This run uses the IHP SG13G2 PDK with a modified .lib file. The gates' delay, capacitance and power values were changed, so the results differ from those of the original IHP SG13G2. The other PDK files (.lef, .gds, wire RC) are unchanged.

[src/rtl/lcd_feeder_pkg.sv]
`default_nettype none
// ============================================================================
// Module   : lcd_feeder_pkg
// Brief    : Shared types, constants and helpers for the LCD text feeder.
// Revision : 1.0 - initial release
// ============================================================================
package lcd_feeder_pkg;

    localparam logic [7:0] CMD_CLEAR       = 8'h01;
    localparam logic [7:0] ASCII_NL        = 8'h0A;
    localparam logic [7:0] ASCII_SPACE     = 8'h20;
    localparam logic [7:0] DEF_LINE1_ADDR  = 8'h80;
    localparam logic [7:0] DEF_LINE2_ADDR  = 8'hC0;

    // Feeder sequencing; the actual driver handshake lives in lcd_write_handshake
    typedef enum logic [2:0] {
        FS_ACCUM = 3'd0,
        FS_PAD   = 3'd1,
        FS_ISSUE = 3'd2,
        FS_WAIT  = 3'd3,
        FS_INIT  = 3'd4
    } feeder_state_t;

    typedef enum logic [1:0] {
        HS_IDLE       = 2'd0,
        HS_ISSUE      = 2'd1,
        HS_WAIT_START = 2'd2,
        HS_WAIT_DONE  = 2'd3
    } hs_state_t;

    // Byte idx 0 lands in [31:24], idx 3 in [7:0]
    function automatic logic [31:0] pack_byte(input logic [31:0] word,
                                              input logic [1:0]  idx,
                                              input logic [7:0]  ch);
        logic [31:0] v_word;
        v_word = word;
        case (idx)
            2'd0:    v_word[31:24] = ch;
            2'd1:    v_word[23:16] = ch;
            2'd2:    v_word[15:8]  = ch;
            default: v_word[7:0]   = ch;
        endcase
        return v_word;
    endfunction

endpackage
`default_nettype wire

[src/rtl/lcd_text_feeder_if.sv]
`default_nettype none
// ============================================================================
// Module   : lcd_text_feeder_if
// Brief    : Character stream in, LCD driver write bus out.
// Revision : 1.0 - initial release
// ============================================================================
interface lcd_text_feeder_if;

    logic [7:0]  char_data;
    logic        char_valid;
    logic        char_ready;
    logic        flush;
    logic [31:0] lcd_data;
    logic        lcd_select_cd;
    logic        lcd_enable_writing;
    logic        lcd_available;

    modport master (
        output char_data, char_valid, flush, lcd_available,
        input  char_ready, lcd_data, lcd_select_cd, lcd_enable_writing
    );

    modport slave (
        input  char_data, char_valid, flush, lcd_available,
        output char_ready, lcd_data, lcd_select_cd, lcd_enable_writing
    );

endinterface
`default_nettype wire

[src/rtl/lcd_write_handshake.sv]
`default_nettype none
// ============================================================================
// Module   : lcd_write_handshake
// Brief    : One enableWriting/LCD_Available transaction with start timeout.
// Revision : 1.0 - initial release
// ============================================================================
module lcd_write_handshake
    import lcd_feeder_pkg::*;
#(
    parameter int START_TIMEOUT = 1024
) (
    input  logic        clk,
    input  logic        rst,
    input  logic        start,
    input  logic [31:0] word,
    input  logic        select,
    input  logic        lcd_available,
    output logic        done,
    output logic        timeout,
    output logic        lcd_enable_writing,
    output logic [31:0] lcd_data,
    output logic        lcd_select_cd
);

    localparam int CNT_W = $clog2(START_TIMEOUT + 1);

    hs_state_t          r_state;
    hs_state_t          w_next;
    logic [CNT_W-1:0]   r_cnt;
    logic               r_strobe;
    logic [31:0]        r_data;
    logic               r_sel;

    always_comb begin
        w_next  = r_state;
        done    = 1'b0;
        timeout = 1'b0;
        case (r_state)
            HS_IDLE:       if (start) w_next = HS_ISSUE;
            HS_ISSUE:      if (lcd_available) w_next = HS_WAIT_START;
            HS_WAIT_START: begin
                if (!lcd_available) begin
                    w_next = HS_WAIT_DONE;
                end else if (r_cnt == CNT_W'(START_TIMEOUT - 1)) begin
                    // Driver never acknowledged; give up so the stream keeps moving
                    timeout = 1'b1;
                    done    = 1'b1;
                    w_next  = HS_IDLE;
                end
            end
            HS_WAIT_DONE: begin
                if (lcd_available) begin
                    done   = 1'b1;
                    w_next = HS_IDLE;
                end
            end
            default:       w_next = HS_IDLE;
        endcase
    end

    always_ff @(posedge clk or posedge rst) begin
        if (rst) begin
            r_state  <= HS_IDLE;
            r_cnt    <= '0;
            r_strobe <= 1'b0;
            r_data   <= 32'h0;
            r_sel    <= 1'b1;
        end else begin
            r_state  <= w_next;
            r_strobe <= (r_state == HS_ISSUE) && lcd_available;
            r_cnt    <= (r_state == HS_WAIT_START) ? r_cnt + CNT_W'(1) : '0;
            if ((r_state == HS_IDLE) && start) begin
                r_data <= word;
                r_sel  <= select;
            end
        end
    end

    assign lcd_enable_writing = r_strobe;
    assign lcd_data           = r_data;
    assign lcd_select_cd      = r_sel;

endmodule
`default_nettype wire

[src/rtl/lcd_text_feeder.sv]
`default_nettype none
// ============================================================================
// Module   : lcd_text_feeder
// Brief    : Packs an ASCII stream into 4-char LCD words with line wrapping.
//            LCD_FEEDER_CLEAR_ON_RESET_EN: clear + home the display after reset.
// Revision : 1.0 - initial release
// ============================================================================
module lcd_text_feeder
    import lcd_feeder_pkg::*;
#(
    parameter int         LINE_CHARS    = 16,
    parameter int         LINES         = 2,
    parameter int         START_TIMEOUT = 1024,
    parameter logic [7:0] PAD_CHAR      = ASCII_SPACE,
    parameter logic [7:0] LINE1_ADDR    = DEF_LINE1_ADDR,
    parameter logic [7:0] LINE2_ADDR    = DEF_LINE2_ADDR
) (
    input  logic                clk,
    input  logic                rst,
    lcd_text_feeder_if.slave    bus,
    output logic                busy,
    output logic                timeout_err,
    output logic [3:0]          cursor_col,
    output logic                cursor_line
);

`ifdef LCD_FEEDER_CLEAR_ON_RESET_EN
    localparam feeder_state_t RESET_STATE = FS_INIT;
`else
    localparam feeder_state_t RESET_STATE = FS_ACCUM;
`endif

    feeder_state_t  r_state, w_next;
    logic [31:0]    r_word, w_word;
    logic [1:0]     r_cnt, w_cnt;
    logic [3:0]     r_col, w_col;
    logic           r_line, w_line;
    logic           r_is_cmd, w_is_cmd;
    logic           r_pad_line, w_pad_line;
    logic           r_home_pending, w_home_pending;
    logic           r_timeout_err;
    logic           w_start;
    logic           w_hs_done;
    logic           w_hs_timeout;
    logic [4:0]     w_col_inc;

    lcd_write_handshake #(
        .START_TIMEOUT (START_TIMEOUT)
    ) u_handshake (
        .clk                (clk),
        .rst                (rst),
        .start              (w_start),
        .word               (r_word),
        .select             (~r_is_cmd),
        .lcd_available      (bus.lcd_available),
        .done               (w_hs_done),
        .timeout            (w_hs_timeout),
        .lcd_enable_writing (bus.lcd_enable_writing),
        .lcd_data           (bus.lcd_data),
        .lcd_select_cd      (bus.lcd_select_cd)
    );

    assign w_col_inc = {1'b0, r_col} + 5'd4;

    always_comb begin
        w_next         = r_state;
        w_word         = r_word;
        w_cnt          = r_cnt;
        w_col          = r_col;
        w_line         = r_line;
        w_is_cmd       = r_is_cmd;
        w_pad_line     = r_pad_line;
        w_home_pending = r_home_pending;
        w_start        = 1'b0;
        case (r_state)
            FS_ACCUM: begin
                if (bus.char_valid) begin
                    if (bus.char_data == ASCII_NL) begin
                        // A newline on an empty line start would only emit a blank line
                        if ((r_col != 4'd0) || (r_cnt != 2'd0)) begin
                            w_pad_line = 1'b1;
                            w_next     = FS_PAD;
                        end
                    end else begin
                        w_word = pack_byte(r_word, r_cnt, bus.char_data);
                        if (r_cnt == 2'd3) begin
                            w_cnt  = 2'd0;
                            w_next = FS_ISSUE;
                        end else begin
                            w_cnt = r_cnt + 2'd1;
                            if (bus.flush) begin
                                w_pad_line = 1'b0;
                                w_next     = FS_PAD;
                            end
                        end
                    end
                end else if (bus.flush && (r_cnt != 2'd0)) begin
                    w_pad_line = 1'b0;
                    w_next     = FS_PAD;
                end
            end
            FS_PAD: begin
                w_word = pack_byte(r_word, r_cnt, PAD_CHAR);
                if (r_cnt == 2'd3) begin
                    w_cnt  = 2'd0;
                    w_next = FS_ISSUE;
                end else begin
                    w_cnt = r_cnt + 2'd1;
                end
            end
            FS_ISSUE: begin
                w_start = 1'b1;
                w_next  = FS_WAIT;
            end
            FS_WAIT: begin
                if (w_hs_done) begin
                    if (!r_is_cmd) begin
                        if (w_col_inc == 5'(LINE_CHARS)) begin
                            w_col    = 4'd0;
                            w_line   = (LINES > 1) ? ~r_line : 1'b0;
                            w_word   = {24'h0, (w_line ? LINE2_ADDR : LINE1_ADDR)};
                            w_is_cmd = 1'b1;
                            w_next   = FS_ISSUE;
                        end else begin
                            w_col  = r_col + 4'd4;
                            w_next = r_pad_line ? FS_PAD : FS_ACCUM;
                        end
                    end else if (r_home_pending) begin
                        w_home_pending = 1'b0;
                        w_word         = {24'h0, LINE1_ADDR};
                        w_next         = FS_ISSUE;
                    end else begin
                        w_is_cmd   = 1'b0;
                        w_pad_line = 1'b0;
                        w_next     = FS_ACCUM;
                    end
                end
            end
            FS_INIT: begin
                w_word         = {24'h0, CMD_CLEAR};
                w_is_cmd       = 1'b1;
                w_home_pending = 1'b1;
                w_next         = FS_ISSUE;
            end
            default: w_next = FS_ACCUM;
        endcase
    end

    always_ff @(posedge clk or posedge rst) begin
        if (rst) begin
            r_state        <= RESET_STATE;
            r_word         <= 32'h0;
            r_cnt          <= 2'd0;
            r_col          <= 4'd0;
            r_line         <= 1'b0;
            r_is_cmd       <= 1'b0;
            r_pad_line     <= 1'b0;
            r_home_pending <= 1'b0;
            r_timeout_err  <= 1'b0;
        end else begin
            r_state        <= w_next;
            r_word         <= w_word;
            r_cnt          <= w_cnt;
            r_col          <= w_col;
            r_line         <= w_line;
            r_is_cmd       <= w_is_cmd;
            r_pad_line     <= w_pad_line;
            r_home_pending <= w_home_pending;
            if (w_hs_timeout) r_timeout_err <= 1'b1;
        end
    end

    assign bus.char_ready = (r_state == FS_ACCUM);
    assign busy           = (r_state != FS_ACCUM);
    assign timeout_err    = r_timeout_err;
    assign cursor_col     = r_col;
    assign cursor_line    = r_line;

endmodule
`default_nettype wire

[src/flat_wrapper.sv]
// flat-port wrapper written by rule: the top's interface ports become plain ports
module lcd_text_feeder_flat import lcd_feeder_pkg::*;
#(
    parameter int         LINE_CHARS    = 16,
    parameter int         LINES         = 2,
    parameter int         START_TIMEOUT = 1024,
    parameter logic [7:0] PAD_CHAR      = ASCII_SPACE,
    parameter logic [7:0] LINE1_ADDR    = DEF_LINE1_ADDR,
    parameter logic [7:0] LINE2_ADDR    = DEF_LINE2_ADDR
)
  (clk, rst, busy, timeout_err, cursor_col, cursor_line, bus_char_data, bus_char_valid, bus_flush, bus_lcd_available, bus_char_ready, bus_lcd_data, bus_lcd_select_cd, bus_lcd_enable_writing);
  lcd_text_feeder_if bus_i ();
  input  logic clk;
  input  logic rst;
  output logic busy;
  output logic timeout_err;
  output logic [3:0] cursor_col;
  output logic cursor_line;
  input wire logic [$bits(bus_i.char_data)-1:0] bus_char_data;
  input wire logic [$bits(bus_i.char_valid)-1:0] bus_char_valid;
  input wire logic [$bits(bus_i.flush)-1:0] bus_flush;
  input wire logic [$bits(bus_i.lcd_available)-1:0] bus_lcd_available;
  output wire logic [$bits(bus_i.char_ready)-1:0] bus_char_ready;
  output wire logic [$bits(bus_i.lcd_data)-1:0] bus_lcd_data;
  output wire logic [$bits(bus_i.lcd_select_cd)-1:0] bus_lcd_select_cd;
  output wire logic [$bits(bus_i.lcd_enable_writing)-1:0] bus_lcd_enable_writing;
  assign bus_i.char_data = bus_char_data;
  assign bus_i.char_valid = bus_char_valid;
  assign bus_i.flush = bus_flush;
  assign bus_i.lcd_available = bus_lcd_available;
  assign bus_char_ready = bus_i.char_ready;
  assign bus_lcd_data = bus_i.lcd_data;
  assign bus_lcd_select_cd = bus_i.lcd_select_cd;
  assign bus_lcd_enable_writing = bus_i.lcd_enable_writing;
  lcd_text_feeder #(.LINE_CHARS(LINE_CHARS), .LINES(LINES), .START_TIMEOUT(START_TIMEOUT), .PAD_CHAR(PAD_CHAR), .LINE1_ADDR(LINE1_ADDR), .LINE2_ADDR(LINE2_ADDR)) u_core (.clk(clk), .rst(rst), .bus(bus_i), .busy(busy), .timeout_err(timeout_err), .cursor_col(cursor_col), .cursor_line(cursor_line));
endmodule
[config.mk]
export PLATFORM = ihp-sg13g2
export DESIGN_NAME = lcd_text_feeder_flat
export DESIGN_NICKNAME = d
export VERILOG_FILES = /design/src/rtl/lcd_feeder_pkg.sv /design/src/rtl/lcd_text_feeder_if.sv /design/src/rtl/lcd_write_handshake.sv /design/src/rtl/lcd_text_feeder.sv /design/src/flat_wrapper.sv
export SDC_FILE = /design/constraint.sdc
export NUM_CORES = 1
export LEC_CHECK = 0
export BUFFER_PORTS_ARGS = -buffer_cell sg13g2_buf_2
export CORE_MARGIN = 25
export CORE_UTILIZATION = 56
export DETAILED_ROUTE_END_ITERATION = 8
export GPL_TIMING_DRIVEN = 0
export HOLD_SLACK_MARGIN = 0.1
export LIB_FILES = /design/modified/sg13g2_stdcell_typ_1p20V_25C.lib
export PLACE_DENSITY = 0.92
export SETUP_SLACK_MARGIN = 0.5
export SKIP_LAST_GASP = 1
export SYNTH_ARGS = -nofsm -noshare
export SYNTH_HDL_FRONTEND = slang
export SYNTH_SLANG_ARGS = --single-unit
export TNS_END_PERCENT = 1
[constraint.sdc]
create_clock -name clk -period 1.8 [get_ports clk]
set_input_delay 0.36 -clock clk [delete_from_list [all_inputs] [get_ports clk]]
set_output_delay 0.36 -clock clk [all_outputs]
set_load 0.01 [all_outputs]
[ihp-sg13g2_excerpts/config.mk]
# Some lines of ihp-sg13g2/config.mk
# A value set with ?= is a default, which the design's own settings replace.
export DONT_USE_CELLS += \
sg13g2_lgcp_1 \
sg13g2_sighold \
sg13g2_slgcp_1 \
sg13g2_dfrbp_2
export CORE_MARGIN ?= 17.5
export PLACE_DENSITY ?= 0.65
export MIN_ROUTING_LAYER    ?= Metal2
export MAX_ROUTING_LAYER    ?= Metal5
[ihp-sg13g2_excerpts/tech.lef]
# Some lines of ihp-sg13g2/lef/sg13g2_tech.lef
LAYER Metal1
  TYPE ROUTING ;
  DIRECTION HORIZONTAL ;
  PITCH 0.42 ;
  WIDTH 0.16 ;
END Metal1
LAYER Metal2
  TYPE ROUTING ;
  DIRECTION VERTICAL ;
  PITCH 0.48 ;
  WIDTH 0.20 ;
END Metal2
LAYER Metal3
  TYPE ROUTING ;
  DIRECTION HORIZONTAL ;
  PITCH 0.42 ;
  WIDTH 0.20 ;
END Metal3
LAYER Metal4
  TYPE ROUTING ;
  DIRECTION VERTICAL ;
  PITCH 0.48 ;
  WIDTH 0.20 ;
END Metal4
LAYER Metal5
  TYPE ROUTING ;
  DIRECTION HORIZONTAL ;
  PITCH 0.42 ;
  WIDTH 0.20 ;
END Metal5
# Some lines of ihp-sg13g2/lef/sg13g2_stdcell.lef
SITE CoreSite
  CLASS CORE ;
  SIZE 0.48 BY 3.78 ;
END CoreSite
[ihp-sg13g2_excerpts/setRC.tcl]
# Some lines of ihp-sg13g2/setRC.tcl
# kohm/um and pF/um, for estimates until the routed wires are extracted.
set_layer_rc -layer Metal2 -resistance 2.53519E-03 -capacitance 1.69121E-04
set_layer_rc -layer Metal3 -resistance 1.54329E-03 -capacitance 1.82832E-04
set_layer_rc -layer Metal4 -resistance 6.31424E-04 -capacitance 1.66454E-04
set_layer_rc -layer Metal5 -resistance 6.84051E-04 -capacitance 8.57431E-05
set_wire_rc -signal -resistance 2.07259E-03 -capacitance 1.73072E-04
set_wire_rc -clock -resistance 2.48603E-03 -capacitance 1.44812E-04
[ihp-sg13g2_excerpts/modified/cells.lib]
/* Modified .lib (not the original IHP SG13G2 values) */
/* Excerpt of the modified library that the flow read. It holds, for a selection of cell families,
   the type with the most instances after synthesis of the first run. It also covers part of the
   worst setup path after synthesis of the first run. Delay tables are given for some arcs of that
   path, cut to the rows and columns near its slews and loads. Where several tables fit an arc's
   edges, the slowest sets its delay; tables that set no delay on this path are left out. The other
   tables are samples, cut to their first index points. Other cells, attributes and tables are
   omitted. */
/* /design/modified/sg13g2_stdcell_typ_1p20V_25C.lib (modified) */
library (sg13g2_stdcell_typ_1p20V_25C) {
  delay_model : table_lookup;
  capacitive_load_unit (1,pf);
  leakage_power_unit : "1pW";
  time_unit : "1ns";
  voltage_unit : "1V";
  nom_voltage : 1.2;
  power_lut_template (POWER_7x7ds1) {
    variable_1 : input_transition_time;
    variable_2 : total_output_net_capacitance;
  }
  lu_table_template (TIMING_DELAY_7x7ds1) {
    variable_1 : input_net_transition;
    variable_2 : total_output_net_capacitance;
  }
  power_lut_template (passive_POWER_7x1ds1) {
    variable_1 : input_transition_time;
  }
  cell (sg13g2_a21oi_1) {
    area : 9.072;
    cell_leakage_power : 146.531;
    pin (Y) {
      direction : "output";
      function : "!((A1*A2)+B1)";
      timing () {
        related_pin : "A2";
        timing_sense : negative_unate;
        timing_type : combinational;
        cell_rise (TIMING_DELAY_7x7ds1) {
          index_1 ("0.0966, 0.174");
          index_2 ("0.001, 0.0234");
          values ( \
            "0.0831245, 0.219637", \
            "0.100136, 0.247476" \
          );
        }
      }
    }
    pin (A1) {
      direction : "input";
      capacitance : 0.00277281;
    }
    pin (A2) {
      direction : "input";
      capacitance : 0.00280553;
    }
    pin (B1) {
      direction : "input";
      capacitance : 0.00264803;
    }
  }
  cell (sg13g2_and4_1) {
    area : 14.5152;
    cell_leakage_power : 164.062;
    pin (X) {
      direction : "output";
      function : "(A*B*C*D)";
      timing () {
        related_pin : "A";
        timing_sense : positive_unate;
        timing_type : combinational;
        cell_rise (TIMING_DELAY_7x7ds1) {
          index_1 ("0.0186, 0.0966, 0.174");
          index_2 ("0.001, 0.0234, 0.039");
          values ( \
            "0.13654, 0.23598, 0.290662", \
            "0.172632, 0.272896, 0.32748", \
            "0.20211, 0.303474, 0.358422" \
          );
        }
      }
    }
    pin (A) {
      direction : "input";
      capacitance : 0.00182472;
    }
    pin (B) {
      direction : "input";
      capacitance : 0.00192176;
    }
    pin (C) {
      direction : "input";
      capacitance : 0.00191822;
    }
    pin (D) {
      direction : "input";
      capacitance : 0.00192435;
    }
  }
  cell (sg13g2_buf_1) {
    area : 7.2576;
    cell_leakage_power : 125.761;
    pin (X) {
      direction : "output";
      function : "A";
    }
    pin (A) {
      direction : "input";
      capacitance : 0.00172018;
    }
  }
  cell (sg13g2_buf_2) {
    area : 9.072;
    pin (X) {
      direction : "output";
      function : "A";
      timing () {
        related_pin : "A";
        timing_sense : positive_unate;
        timing_type : combinational;
        cell_rise (TIMING_DELAY_7x7ds1) {
          index_1 ("0.0186, 0.0966");
          index_2 ("0.001, 0.0468");
          values ( \
            "0.0454153, 0.102224", \
            "0.0757418, 0.133426" \
          );
        }
      }
    }
    pin (A) {
      direction : "input";
      capacitance : 0.00199064;
    }
  }
  cell (sg13g2_dfrbpq_1) {
    area : 48.9888;
    cell_leakage_power : 1163.98;
    pin (Q) {
      direction : "output";
      function : "IQ";
      timing () {
        related_pin : "CLK";
        timing_sense : non_unate;
        timing_type : rising_edge;
        cell_rise (TIMING_DELAY_7x7ds1) {
          index_1 ("0.0186, 0.0966");
          index_2 ("0.001, 0.0234, 0.039");
          values ( \
            "0.115671, 0.163951, 0.196005", \
            "0.143473, 0.192179, 0.224319" \
          );
        }
      }
    }
    pin (CLK) {
      direction : "input";
      capacitance : 0.00229883;
      internal_power () {
        rise_power (passive_POWER_7x1ds1) {
          index_1 ("0.0186, 0.0966, 0.174");
          values ( \
            "0.015576, 0.0150313, 0.0150685" \
          );
        }
      }
    }
    pin (D) {
      direction : "input";
      capacitance : 0.00117828;
    }
    pin (RESET_B) {
      direction : "input";
      capacitance : 0.00422193;
    }
    ff (IQ,IQN) {
      clear : "RESET_B'";
      clocked_on : "CLK";
      next_state : "D";
    }
  }
  cell (sg13g2_inv_1) {
    area : 5.4432;
    cell_leakage_power : 83.1642;
    pin (Y) {
      direction : "output";
      function : "!(A)";
      timing () {
        related_pin : "A";
        timing_sense : negative_unate;
        timing_type : combinational;
        cell_rise (TIMING_DELAY_7x7ds1) {
          index_1 ("0.0186, 0.0966");
          index_2 ("0.001, 0.0234");
          values ( \
            "0.0172743, 0.0713134", \
            "0.0334601, 0.106998" \
          );
        }
      }
    }
    pin (A) {
      direction : "input";
      capacitance : 0.00289612;
    }
  }
  cell (sg13g2_mux2_1) {
    area : 18.144;
    cell_leakage_power : 534.556;
    pin (X) {
      direction : "output";
      function : "(!S*A0)+(S*A1)";
      timing () {
        related_pin : "S";
        timing_sense : negative_unate;
        timing_type : combinational;
        when : "(A0 * !A1)";
        cell_rise (TIMING_DELAY_7x7ds1) {
          index_1 ("0.0186, 0.0966");
          index_2 ("0.001, 0.0234");
          values ( \
            "0.0843603, 0.134907", \
            "0.10867, 0.159293" \
          );
        }
      }
      internal_power () {
        related_pin : "S";
        rise_power (POWER_7x7ds1) {
          index_1 ("0.0186, 0.0966");
          index_2 ("0.001, 0.0234, 0.039");
          values ( \
            "0.0112552, 0.0117271, 0.0117612", \
            "0.0111419, 0.0115899, 0.0116624" \
          );
        }
      }
    }
    pin (A0) {
      direction : "input";
      capacitance : 0.00219663;
    }
    pin (A1) {
      direction : "input";
      capacitance : 0.00227884;
    }
    pin (S) {
      direction : "input";
      capacitance : 0.00398974;
    }
  }
  cell (sg13g2_nand2_1) {
    area : 7.2576;
    cell_leakage_power : 155.992;
    pin (Y) {
      direction : "output";
      function : "!(A*B)";
    }
    pin (A) {
      direction : "input";
      capacitance : 0.00259734;
    }
    pin (B) {
      direction : "input";
      capacitance : 0.00268031;
    }
  }
  cell (sg13g2_nand4_1) {
    area : 10.8864;
    pin (Y) {
      direction : "output";
      function : "!(A*B*C*D)";
      timing () {
        related_pin : "C";
        timing_sense : negative_unate;
        timing_type : combinational;
        cell_fall (TIMING_DELAY_7x7ds1) {
          index_1 ("0.0966, 0.174, 0.3294");
          index_2 ("0.001, 0.0234");
          values ( \
            "0.0912108, 0.249779", \
            "0.106804, 0.272458", \
            "0.129836, 0.313192" \
          );
        }
      }
    }
    pin (A) {
      direction : "input";
      capacitance : 0.00258393;
    }
    pin (B) {
      direction : "input";
      capacitance : 0.00270931;
    }
    pin (C) {
      direction : "input";
      capacitance : 0.00272616;
    }
    pin (D) {
      direction : "input";
      capacitance : 0.00269941;
    }
  }
  cell (sg13g2_nor2_1) {
    area : 7.2576;
    cell_leakage_power : 106.971;
    pin (Y) {
      direction : "output";
      function : "!(A+B)";
      internal_power () {
        related_pin : "B";
        rise_power (POWER_7x7ds1) {
          index_1 ("0.0186, 0.0966");
          index_2 ("0.001, 0.0234, 0.039");
          values ( \
            "0.00231879, 0.0027525, 0.0027551", \
            "0.0022322, 0.00248956, 0.00252643" \
          );
        }
      }
    }
    pin (A) {
      direction : "input";
      capacitance : 0.00212848;
    }
    pin (B) {
      direction : "input";
      capacitance : 0.00204334;
    }
  }
  cell (sg13g2_nor4_1) {
    area : 10.8864;
    pin (Y) {
      direction : "output";
      function : "!(A+B+C+D)";
      timing () {
        related_pin : "A";
        timing_sense : negative_unate;
        timing_type : combinational;
        cell_rise (TIMING_DELAY_7x7ds1) {
          index_1 ("0.0186, 0.0966");
          index_2 ("0.001, 0.0234");
          values ( \
            "0.110076, 0.363472", \
            "0.134103, 0.388239" \
          );
        }
      }
    }
    pin (A) {
      direction : "input";
      capacitance : 0.00209072;
    }
    pin (B) {
      direction : "input";
      capacitance : 0.0021021;
    }
    pin (C) {
      direction : "input";
      capacitance : 0.00208063;
    }
    pin (D) {
      direction : "input";
      capacitance : 0.00198281;
    }
  }
  cell (sg13g2_o21ai_1) {
    area : 9.072;
    cell_leakage_power : 195.026;
    pin (Y) {
      direction : "output";
      function : "!((A1+A2)*B1)";
      timing () {
        related_pin : "A1";
        timing_sense : negative_unate;
        timing_type : combinational;
        cell_fall (TIMING_DELAY_7x7ds1) {
          index_1 ("0.0186, 0.0966");
          index_2 ("0.001, 0.0234");
          values ( \
            "0.0607089, 0.185213", \
            "0.095908, 0.231287" \
          );
        }
      }
    }
    pin (A1) {
      direction : "input";
      capacitance : 0.0028321;
    }
    pin (A2) {
      direction : "input";
      capacitance : 0.0028061;
    }
    pin (B1) {
      direction : "input";
      capacitance : 0.00269609;
    }
  }
  cell (sg13g2_or2_1) {
    area : 9.072;
    cell_leakage_power : 150.512;
    pin (X) {
      direction : "output";
      function : "(A+B)";
      timing () {
        related_pin : "B";
        timing_sense : positive_unate;
        timing_type : combinational;
        cell_rise (TIMING_DELAY_7x7ds1) {
          index_1 ("0.0186, 0.0966");
          index_2 ("0.001, 0.0234");
          values ( \
            "0.0464497, 0.104856", \
            "0.0768645, 0.135891" \
          );
        }
      }
    }
    pin (A) {
      direction : "input";
      capacitance : 0.00229594;
    }
    pin (B) {
      direction : "input";
      capacitance : 0.00213632;
    }
  }
  cell (sg13g2_tielo) {
    area : 7.2576;
    cell_leakage_power : 77.5163;
    pin (L_LO) {
      direction : "output";
      function : "0";
    }
  }
  cell (sg13g2_xnor2_1) {
    area : 14.5152;
    cell_leakage_power : 231.773;
    pin (Y) {
      direction : "output";
      function : "!(A^B)";
      timing () {
        related_pin : "A";
        timing_sense : non_unate;
        timing_type : combinational;
        cell_rise (TIMING_DELAY_7x7ds1) {
          index_1 ("0.0186, 0.0966");
          index_2 ("0.001, 0.0234, 0.039");
          values ( \
            "0.0641874, 0.21997, 0.326089", \
            "0.0966866, 0.257928, 0.364477" \
          );
        }
      }
    }
    pin (A) {
      direction : "input";
      capacitance : 0.00393525;
    }
    pin (B) {
      direction : "input";
      capacitance : 0.00356182;
    }
  }
}
The following results are with the modified .lib, not the original.
---- After elaboration in Yosys (flattened, before gate mapping) ----
Cells that the tools add are included.
operators by class
  $add $sub $neg .......................... 4
  equal/unequal tests ..................... 38
  mux-type cells .......................... 65
  bitwise gates (word level) .............. 2
  reduce and logical (&&, ||, !) cells .... 27
operators by type and width
  kind                                                               number
  32-bit 2-to-1 mux                                                  6
  32-bit case mux with 4 select lines                                1
  8-bit 2-to-1 mux                                                   8
  8-bit AND reduction                                                5
  3-bit 2-to-1 mux                                                   10
  1-bit 2-to-1 mux                                                   21
  2-bit 2-to-1 mux                                                   9
  2-bit != test, second input constant                               9
  2-bit by 1-bit != test with 1-bit output, second input constant    8
  3-bit case mux with 5 select lines                                 1
  11-bit by 1-bit adder with 11-bit output, second input constant    1
  11-bit by 10-bit == test with 1-bit output, second input constant  1
  11-bit 2-to-1 mux                                                  1
  3-bit AND reduction                                                3
  2-bit == test, second input constant                               4
  8-bit by 4-bit == test with 1-bit output, second input constant    1
  4-bit by 3-bit != test with 1-bit output, second input constant    2
  1-bit case mux with 2 select lines                                 4
  2-bit case mux with 4 select lines                                 1
  4-bit AND reduction                                                2
  2-bit nonzero test                                                 4
  4-bit nonzero test                                                 2
  7-bit 2-to-1 mux                                                   1
  3-bit by 2-bit == test with 1-bit output, second input constant    2
  23 further kinds                                                   29
word-level totals
  register bits after elaboration ......... 93
  bits of input ports ..................... 13
  output and inout bits ................... 42

---- Longest topological paths before layout ----
Gate-level depths: netlist of the first run.
  depth after elaboration ................. 6
  gate-level depth with buffers ........... 9
  gate-level depth less buffers ........... 7

---- By module ----
From an unflattened synthesis of the first run, not the netlist that was laid out.
unflattened totals
  cells, all modules ...................... 312
  area, all modules ....................... 7101.6 µm²
modules (own cells, without submodules)
  module               times used  cells each  area each (µm²)  seq. area each (µm²)
  lcd_text_feeder      1           168         3572.6           2057.5
  lcd_write_handshake  1           144         3529.0           2302.5

---- Least setup slack after synthesis of the first run ----
OpenSTA, ideal clock, no wires.
  kind .................................... input to register
  from .................................... in bus_char_data[6]
  to ...................................... reg u_core.r_word[14]
  library setup time ...................... 0.086 ns
  data arrival time ....................... 1.182 ns
  slack ................................... 0.532 ns
  cell stages on the path ................. 8
  path buffers ............................ 2
  cell sequence ........................... nor4_1 > nand4_1 > a21oi_1 > or2_1 > buf_2 > o21ai_1 > buf_4 > mux2_1
on the way
  longest elaborated chain between the ends .. 4
  elaborated cells between the ends (all ways) .. 7
  classes of those cells .................. 2 x eq/ne; 4 x mux; 1 x reduce/logical
ends and longest elaborated chain
  element                                                                           RTL line                text
  start: declaration                                                                flat_wrapper.sv:19      input wire logic [$bits(bus_i.char_data)-1:0] bus_char_data;
  branches (longest 4 deep; another with 8-bit by 4-bit == test with 1-bit output)  --
  end signal: assignment                                                            lcd_text_feeder.sv:162  r_word <= w_word;
  end: declaration                                                                  lcd_text_feeder.sv:34   logic [31:0] r_word, w_word;
Several ways; the timed one is not identified. The select of a mux whose other input is x is not followed.
A chain may end at the register's enable or synchronous reset.

---- Worst setup path in the final report of the first run ----
  from .................................... reg u_core.u_handshake.r_cnt[2]
  to ...................................... reg u_core.r_word[8]
on the way
  longest elaborated chain between the ends .. 6
ends and longest elaborated chain
  element                                     RTL line                   text
  start: declaration                          lcd_write_handshake.sv:29  logic [CNT_W-1:0] r_cnt;
  start signal: assignment                    lcd_write_handshake.sv:71  r_cnt <= (r_state == HS_WAIT_START) ? r_cnt + CNT_W'(1) : '0;
  11-bit by 10-bit == test with 1-bit output  lcd_write_handshake.sv:44  end else if (r_cnt == CNT_W'(START_TIMEOUT - 1)) begin
  1-bit 2-to-1 mux                            lcd_write_handshake.sv:44
  1-bit 2-to-1 mux                            lcd_write_handshake.sv:42  if (!lcd_available) begin
  1-bit case mux with 2 select lines          lcd_write_handshake.sv:38  case (r_state)
  2-bit != test (no line)                     --
  8-bit AND reduction (no line)               --
Every way passes these cells.

---- Cells and area after synthesis of the first run, for the excerpt's cell types ----
cells by type
  library cell      number  area of all instances (µm²)
  dfrbpq_1          89      4360.0
  mux2_1            63      1143.1
  nor2_1            25      181.4
  nand2_1           18      130.6
  o21ai_1           14      127.0
  inv_1             11      59.9
  buf_1             10      72.6
  a21oi_1           8       72.6
  xnor2_1           7       101.6
  nor4_1            3       32.7
  buf_2             3       27.2
  and4_1            2       29.0
  nand4_1           2       21.8
  or2_1             2       18.1
  tielo             1       7.3
  other types (13)  46      509.7
  total             304     6894.6

---- Slew, load and delay along the worst setup path after synthesis of the first run ----
OpenSTA, ideal clock, no wires.
launch
  kind .................................... input to register
  arrival at the input port ............... 0.3600 ns
arcs
  library cell  pins   edge in and out  slew at the input (ns)  load (pF)  arc delay (ns)  output arrival (ns)
  nor4_1        A->Y   fall->rise       0.0000                  0.0028     0.1250          0.4850
  nand4_1       C->Y   rise->fall       0.1045                  0.0146     0.1893          0.6743
  a21oi_1       A2->Y  fall->rise       0.1697                  0.0042     0.1205          0.7948
  or2_1         B->X   rise->rise       0.0767                  0.0020     0.0718          0.8666
  buf_2         A->X   rise->rise       0.0190                  0.0182     0.0669          0.9334
  o21ai_1       A1->Y  rise->fall       0.0392                  0.0027     0.0796          1.0131
  buf_4         A->X   fall->fall       0.0503                  0.0316     0.0802          1.0933
  mux2_1        S->X   fall->rise       0.0320                  0.0012     0.0889          1.1822
end of the path
  data arrival time ....................... 1.1822 ns
  data required time ...................... 1.7142 ns
  slack ................................... 0.5320 ns

The following results are with the modified .lib, not the original.
==> flow_metrics.tcl, run 1 <==
set metrics [dict create \
    status "complete, but fails checks" \
    violations "max-fanout violations" \
    utilization_pct 68.7 \
    maxSlewViolCount 0 \
    ys.flop_type "dfrbpq_1" \
    diodes 0 \
    fp.dieH_um 161 \
    hold_depth 1 \
    total_power_mw 8.45 \
    tritoncts "built" \
    insertion_delay_ps 230 \
    ys_ff_latch 89 \
    nWellTaps 0 \
    crit_path_end_kind "flip-flop" \
    worstSetupPathType "reg -> reg" \
    htreeDepth 4 \
    rows 28 \
    grt_pass1_vias 2640 \
    worst_slack_ps 546 \
    cp.arrival_ps 1400 \
    hold_viol 0 \
    drive_gt1_share_pct 21.4 \
    clock-sinks 89 \
    place_area_um2 7530 \
    cts-root-buf "buf_4" \
    worstPathMaxFanout 8 \
    skew_ps 4.41 \
    cts_hold_buf 0 \
    synth_area_um2 6890 \
    drtIter0Drc 194 \
    netlist.area_leader.share_pct 63.2 \
    routed_wl_um 11900 \
    post_drt_wl_per_cell_um 29.2 \
    pin_count 55 \
    start_kind "flip-flop" \
    worstReg2RegStart "u_core.u_handshake.r_cnt[2]" \
    min_path_type "reg -> reg" \
    tightest_slew_ps 225 \
    grt_max_degree 17 \
    cts_buffers 17 \
    r2r-end "u_core.r_word[8]" \
    slew-limit-headroom_pct 91.0 \
    min_to "u_core.u_handshake.r_cnt[0]" \
    place_congestion 0.511 \
    design_area_um2 8030 \
    grt_pass1_wl_um 18300 \
    drc 0 \
    yosysWarnings 1 \
    finalCritPeriodShare_pct 69.6 \
    startpoint "u_core.u_handshake.r_cnt[2]" \
    core_um2 11700 \
    cp_slowest_cell "and4_1" \
    crit_path_frequent_cell "buf_2" \
    place_hpwl_um 9080 \
    nets 415 \
    ys_seq_area_share_pct 63.2 \
    powerDensity_nw_per_um2 1050 \
    vias 2472 \
    grt_overflow_total 0 \
    pre_cts_slack_ps 247 \
    netlist_instances 304 \
    area_delta_synth_final_pct 16.5 \
    drv_cap 0 \
    avgSynthCellArea_um2 22.7 \
    rr_worst_depth 10 \
    track_usage_pct 6.37 \
    setup_tns_ps 0 \
    port_buffers 52 \
    cts.path.max_buffers 2 \
    hold_slack_ps 215 \
    synth_area_leader_cell "dfrbpq_1" \
    cp.required_ps 1940 \
    path_cells "and4_1, buf_2, and2_1, buf_2, a21o_2, nand3_1, buf_2, o21ai_1, buf_4, mux2_1" \
    synth.area.top_cells "dfrbpq_1 (63%), mux2_1 (17%), nor2_1 (2.6%), nand2_1 (1.9%), o21ai_1 (1.8%)" \
    clkTransAtPathRegs_ps 20 \
    drv_fanout 1 \
    min_from "u_core.u_handshake.r_cnt[0]" \
    start_util_pct 59.0 \
    vdd_drop_max_mv 13.1 \
    rrSetupSlack_ps 550 \
    fp.dieW_um 161 \
    stdcell_count 407 \
    antenna_left 0 \
    post_drt_via_cell_ratio 6.07 \
    rsz0062_at_grt "true" \
    dieArea_um2 25900 \
    slowest_delay_ps 180 \
    place_inst 378 \
    leakage_nw 436 \
    antenna_found_initial 0 \
    first_pass_iters 4 \
    max_freq_ghz 0.798 \
    yosysUniqueCellTypes 28 \
    finalSetupViolCount 0 \
    fin_crit_ps 1250 \
]
## cell families (layout without fill, tap and decap cells)
logic type / count (synthesis) / count (layout) / share of synthesized area [%]
buffers and inverters: 27 / 129 / 2.95
and+or+nand+nor: 80 / 80 / 9.84
DFF: 89 / 89 / 63.2
AOI/OAI and AO/OA: 30 / 30 / 4.34
xor gates and xnor gates: 14 / 14 / 2.95
muxes: 63 / 63 / 16.6
other: 1 / 2 / 0.105
## critical path: cells and delay by family (launching register included)
family	cells	cell delay (ps)
buf+inv	4	370
simple gates	3	360
compound gates	2	160
flops	1	140
mux	1	130
## layout by cell type, fill, tap and decap left out, drive strengths merged
| master | instances |
|---|---|
| nand2b | 5 |
| and3 | 2 |
| a221oi | 1 |
| or2 | 2 |
| a22oi | 3 |
| nand2 | 18 |
| inv | 11 |
| and2 | 2 |
| nand3 | 7 |
| o21ai | 14 |
| a21o | 4 |
| dfrbpq | 89 |
| buf | 118 |
| xor2 | 7 |
| nor2 | 25 |
| nor4 | 3 |
| xnor2 | 7 |
| a21oi | 8 |
| nand4 | 2 |
| mux2 | 63 |
| nand3b | 1 |
| tielo | 2 |
| nor3 | 3 |
| nor2b | 8 |
| and4 | 2 |
## registers in the layout, indices dropped and copies added, names as in the netlist
signal	flops
u_core.r_state	2
u_core.timeout_err	1
u_core.u_handshake.lcd_enable_writing	1
u_core.u_handshake.r_state	2
u_core.cursor_col	2
u_core.cursor_line	1
u_core.r_word	32
u_core.u_handshake.r_cnt	11
u_core.u_handshake.lcd_select_cd	1
u_core.u_handshake.lcd_data	32
u_core.r_cnt	2
u_core.r_is_cmd	1
u_core.r_pad_line	1
## cell usage after synthesis (3+ instances only)
| master | count |
|---|---|
| a21o_1 | 3 |
| a21oi_1 | 8 |
| a22oi_1 | 3 |
| buf_1 | 10 |
| buf_2 | 3 |
| buf_4 | 3 |
| dfrbpq_1 | 89 |
| inv_1 | 11 |
| mux2_1 | 63 |
| nand2_1 | 18 |
| nand2b_1 | 5 |
| nand3_1 | 7 |
| nor2_1 | 25 |
| nor2b_1 | 8 |
| nor3_1 | 3 |
| nor4_1 | 3 |
| o21ai_1 | 14 |
| xnor2_1 | 7 |
| xor2_1 | 7 |
## area by class of cell
| cell class | instances | area (um^2) |
|---|---|---|
| Inverter | 11 | 61.7 |
| Tie cell | 2 | 14.5 |
| Sequential cell | 89 | 4360 |
| Multi-Input combinational cell | 187 | 2320 |
| Clock buffer | 24 | 455 |
| Buffer | 16 | 143 |
| Timing Repair Buffer | 78 | 670 |
| Fill cell | 484 | 3650 |
## power breakdown
group          switching, mW  internal, mW
sequential             0.277          5.33
combinational          0.637         0.988
clock                  0.408         0.803
total                   1.32          7.12
## repair_timing
action                                  in CTS  in global routing
pin swaps                                    0                  2
endpoints found under the setup margin      30                 31
setup buffers                                2                  3
gates resized for setup                      1                  2
## worst max-delay path by stage
| stage | to | slack [ps] | cells past startpoint |
|---|---|---|---|
| 5_1_grt | u_core.r_word[30] | 480 | 10 |
| 6_report | u_core.r_word[8] | 550 | 10 |
| 4_1_cts | u_core.r_word[8] | 500 | 9 |
| 3_5_place_dp | u_core.r_word[8] | 250 | 9 |
| 2_1_floorplan | u_core.r_word[14] | 530 | 8 |
| 3_3_place_gp | u_core.r_word[31] | 350 | 9 |
## per-layer routing
layer   vias to the layer above  GRT usage, %  routed length [um]
Metal1                     1310             -                   -
Metal2                     1111          16.0                6370
Metal3                       51          10.1                5210
Metal4                        0        0.0867                 299
Metal5                        -             0                   0
No activity file was read; power rests on OpenSTA's default activity.
==> inputs of run 2 (changes only) <==
Settings changed: ABC_AREA from default to 1, CORE_UTILIZATION 56 to 52, PLACE_DENSITY 0.92 to 0.89.
Clock period 1.8 ns to 1 ns, I/O delays scaled along.
The following results are with the modified .lib, not the original.
==> run 2 against run 1 <==
  * The run ends with max-fanout violations, negative setup slack unresolved
  * Clock skew shrank 0.99 ps
  * Cell count grew 32%
  * Final area rose by 10%
  * Sequential power increased by 76%
  * Critical path type unchanged
  * Critical endpoint is now u_core.cursor_line
  * Highest routed layer is now Metal5
==> flow_metrics.tcl, run 2 <==
set metrics [dict create \
    status "complete, but fails checks" \
    violations "max-fanout violations, negative setup slack" \
    worst_slack_ps -448 \
    dieArea_um2 28500 \
    internal-power_mw 13.1 \
    synth.area.top_cells "dfrbpq_1 (59%), nand2_1 (9.7%), mux2_1 (8.2%), nand4_1 (4.7%), nor2_1 (2.8%)" \
    place_congestion 0.524 \
    finalCritPeriodShare_pct 145 \
    place_hpwl_um 10700 \
    path_cells "nand2_2, nor3_2, nand4_1, nor3_2, nand4_1, buf_1, buf_1, buf_1, buf_1, buf_1, buf_1, buf_2, nand2_2, nand3_1, xnor2_1" \
    antenna_found_initial 0 \
    first_pass_iters 5 \
    clkTransAtPathRegs_ps 30 \
    powerDensity_nw_per_um2 1850 \
    start_util_pct 53.1 \
    slew-limit-headroom_pct 89.2 \
    utilization_pct 64.1 \
    grt_pass1_wl_um 23100 \
    layout.cells.most_common "nand2_1" \
    fp.dieH_um 169 \
    multi_input_comb_area_um2 2490 \
    slowest_delay_ps 140 \
    min_path_type "in -> reg" \
    place_inst 476 \
    fp.dieW_um 169 \
    vdd_drop_max_mv 30.0 \
    insertion_delay_ps 240 \
    grt_max_degree 17 \
    pin_count 55 \
    cts.path.max_buffers 2 \
    track_usage_pct 7.27 \
    post_drt_wl_per_cell_um 29.5 \
    cp.arrival_ps 1590 \
    netlist.area_leader.share_pct 59.3 \
    cts_hold_buf 0 \
    diodes 0 \
    drv_cap 0 \
    total_power_mw 16.4 \
    p_clk_share_pct 13.5 \
    synth_area_um2 7350 \
    vias 3531 \
    maxSlewViolCount 0 \
    seq_area_um2 4360 \
    drive_gt1_share_pct 20.6 \
    area_delta_synth_final_pct 20.7 \
    netlist_instances 392 \
    seqPwrFrac_pct 60.1 \
    ys_ff_latch 89 \
    cts_buffers 17 \
    p_comb_share_pct 26.4 \
    clock-sinks 89 \
    tightest_slew_ps 270 \
    stdcell_count 539 \
    p_sw_mw 3.33 \
    leakage_nw 561 \
    port_buffers 52 \
    synth_area_leader_cell "dfrbpq_1" \
    cts-root-buf "buf_4" \
    netlist_top_cells_count "nand2_1 (98), dfrbpq_1 (89), mux2_1 (33)" \
    drtIter0Drc 278 \
    antenna_left 0 \
    hold_slack_ps 141 \
    htreeDepth 4 \
    yosysMostFrequentCell "nand2_1" \
    core_um2 13800 \
    ys.flop_type "dfrbpq_1" \
    rows 31 \
    fin_crit_ps 1450 \
    drv_fanout 1 \
    skew_ps 3.42 \
    nWellTaps 0 \
    place_area_um2 8050 \
    start_kind "flip-flop" \
    finalSetupViolCount 73 \
    crit_path_end_kind "flip-flop" \
    yosysUniqueCellTypes 26 \
    avgSynthCellArea_um2 18.7 \
    worstPathMaxFanout 4 \
    setup_tns_ps -18740 \
    grt_overflow_total 0 \
    yosysWarnings 1 \
    cp.required_ps 1140 \
    routed_wl_um 15900 \
    pre_cts_slack_ps -637 \
    drc 0 \
    rsz0062_at_grt "true" \
    ys_seq_area_share_pct 59.3 \
    hold_viol 0 \
    fillers 610 \
    crit_path_frequent_cell "buf_1" \
    nets 547 \
    cp_slowest_cell "dfrbpq_1" \
    post_drt_via_cell_ratio 6.55 \
    p_sw_share_pct 20.3 \
    worstSetupPathType "reg -> reg" \
    layout_common_cells "nand2_1 (95), dfrbpq_1 (88), buf_1 (70), buf_2 (65), mux2_1 (33)" \
    tritoncts "built" \
    design_area_um2 8870 \
    max_freq_ghz 0.691 \
    grt_pass1_vias 3366 \
]
## run 2: worst max-delay path: cells and delay by family (launching register included)
| kind | cells | cell delay [ps] |
|---|---|---|
| simple gates | 7 | 690 |
| buf+inv | 7 | 390 |
| flops | 1 | 140 |
| xor+xnor | 1 | 140 |
## run 2: worst paths after layout
kind	start	to	slack [ps]	cells after the start
max	u_core.u_handshake.r_cnt[1]	u_core.cursor_line	-450	15
min	bus_lcd_available	u_core.u_handshake.lcd_enable_writing	140	3
max reg2reg	u_core.u_handshake.r_cnt[1]	u_core.cursor_line	-450	15
min reg2reg	u_core.r_word[13]	u_core.r_word[13]	210	2
max in group asynchronous	rst	u_core.u_handshake.lcd_data[28]	380	5
min in group asynchronous	rst	u_core.u_handshake.lcd_data[29]	230	3
## run 2: what timing repair did
action,in CTS,in global routing
endpoints found under the setup margin,174,178
setup buffers,30,9
pin swaps,6,5
gates resized for setup,10,9
## run 2: cell families (layout without fill, tap and decap cells)
family | Yosys count | count (layout) | share of synthesized area, %
compound gates | 15 | 15 | 1.93
xor+xnor | 4 | 4 | 0.790
buf+inv | 50 | 196 | 6.92
flops | 89 | 89 | 59.3
mux | 33 | 33 | 8.15
other cells | 1 | 2 | 0.0988
simple gates | 200 | 200 | 22.8
## run 2: per-layer routing
| layer | vias up | GRT usage (%) | wire, um | part of all wire [%] |
|---|---|---|---|---|
| Metal1 | 1666 | - | - | - |
| Metal2 | 1612 | 20.0 | 8280 | 52 |
| Metal3 | 251 | 9.73 | 6060 | 38 |
| Metal4 | 2 | 0.648 | 1560 | 9.8 |
| Metal5 | - | 0 | 3 | 0.019 |
## run 2: power groups by stage
stage / clock, mW / sequential (mW) / combinational [mW]
4_1_cts: 2.23 / 9.88 / 4.24
5_1_grt: 2.37 / 9.99 / 4.71
3_3_place_gp: 0 / 9.87 / 3.76
6_report: 2.21 / 9.88 / 4.34
2_1_floorplan: 0 / 9.91 / 2.63
3_5_place_dp: 0 / 9.92 / 4.10
## run 2: cell type report
cell class	count	area share [%]
sequential	89	49.2
multi-input combinational	252	28.1
timing repair buffer	122	11.6
clock buffer	24	5.14
buffer	18	3.75
inverter	32	2.05
tie	2	0.164
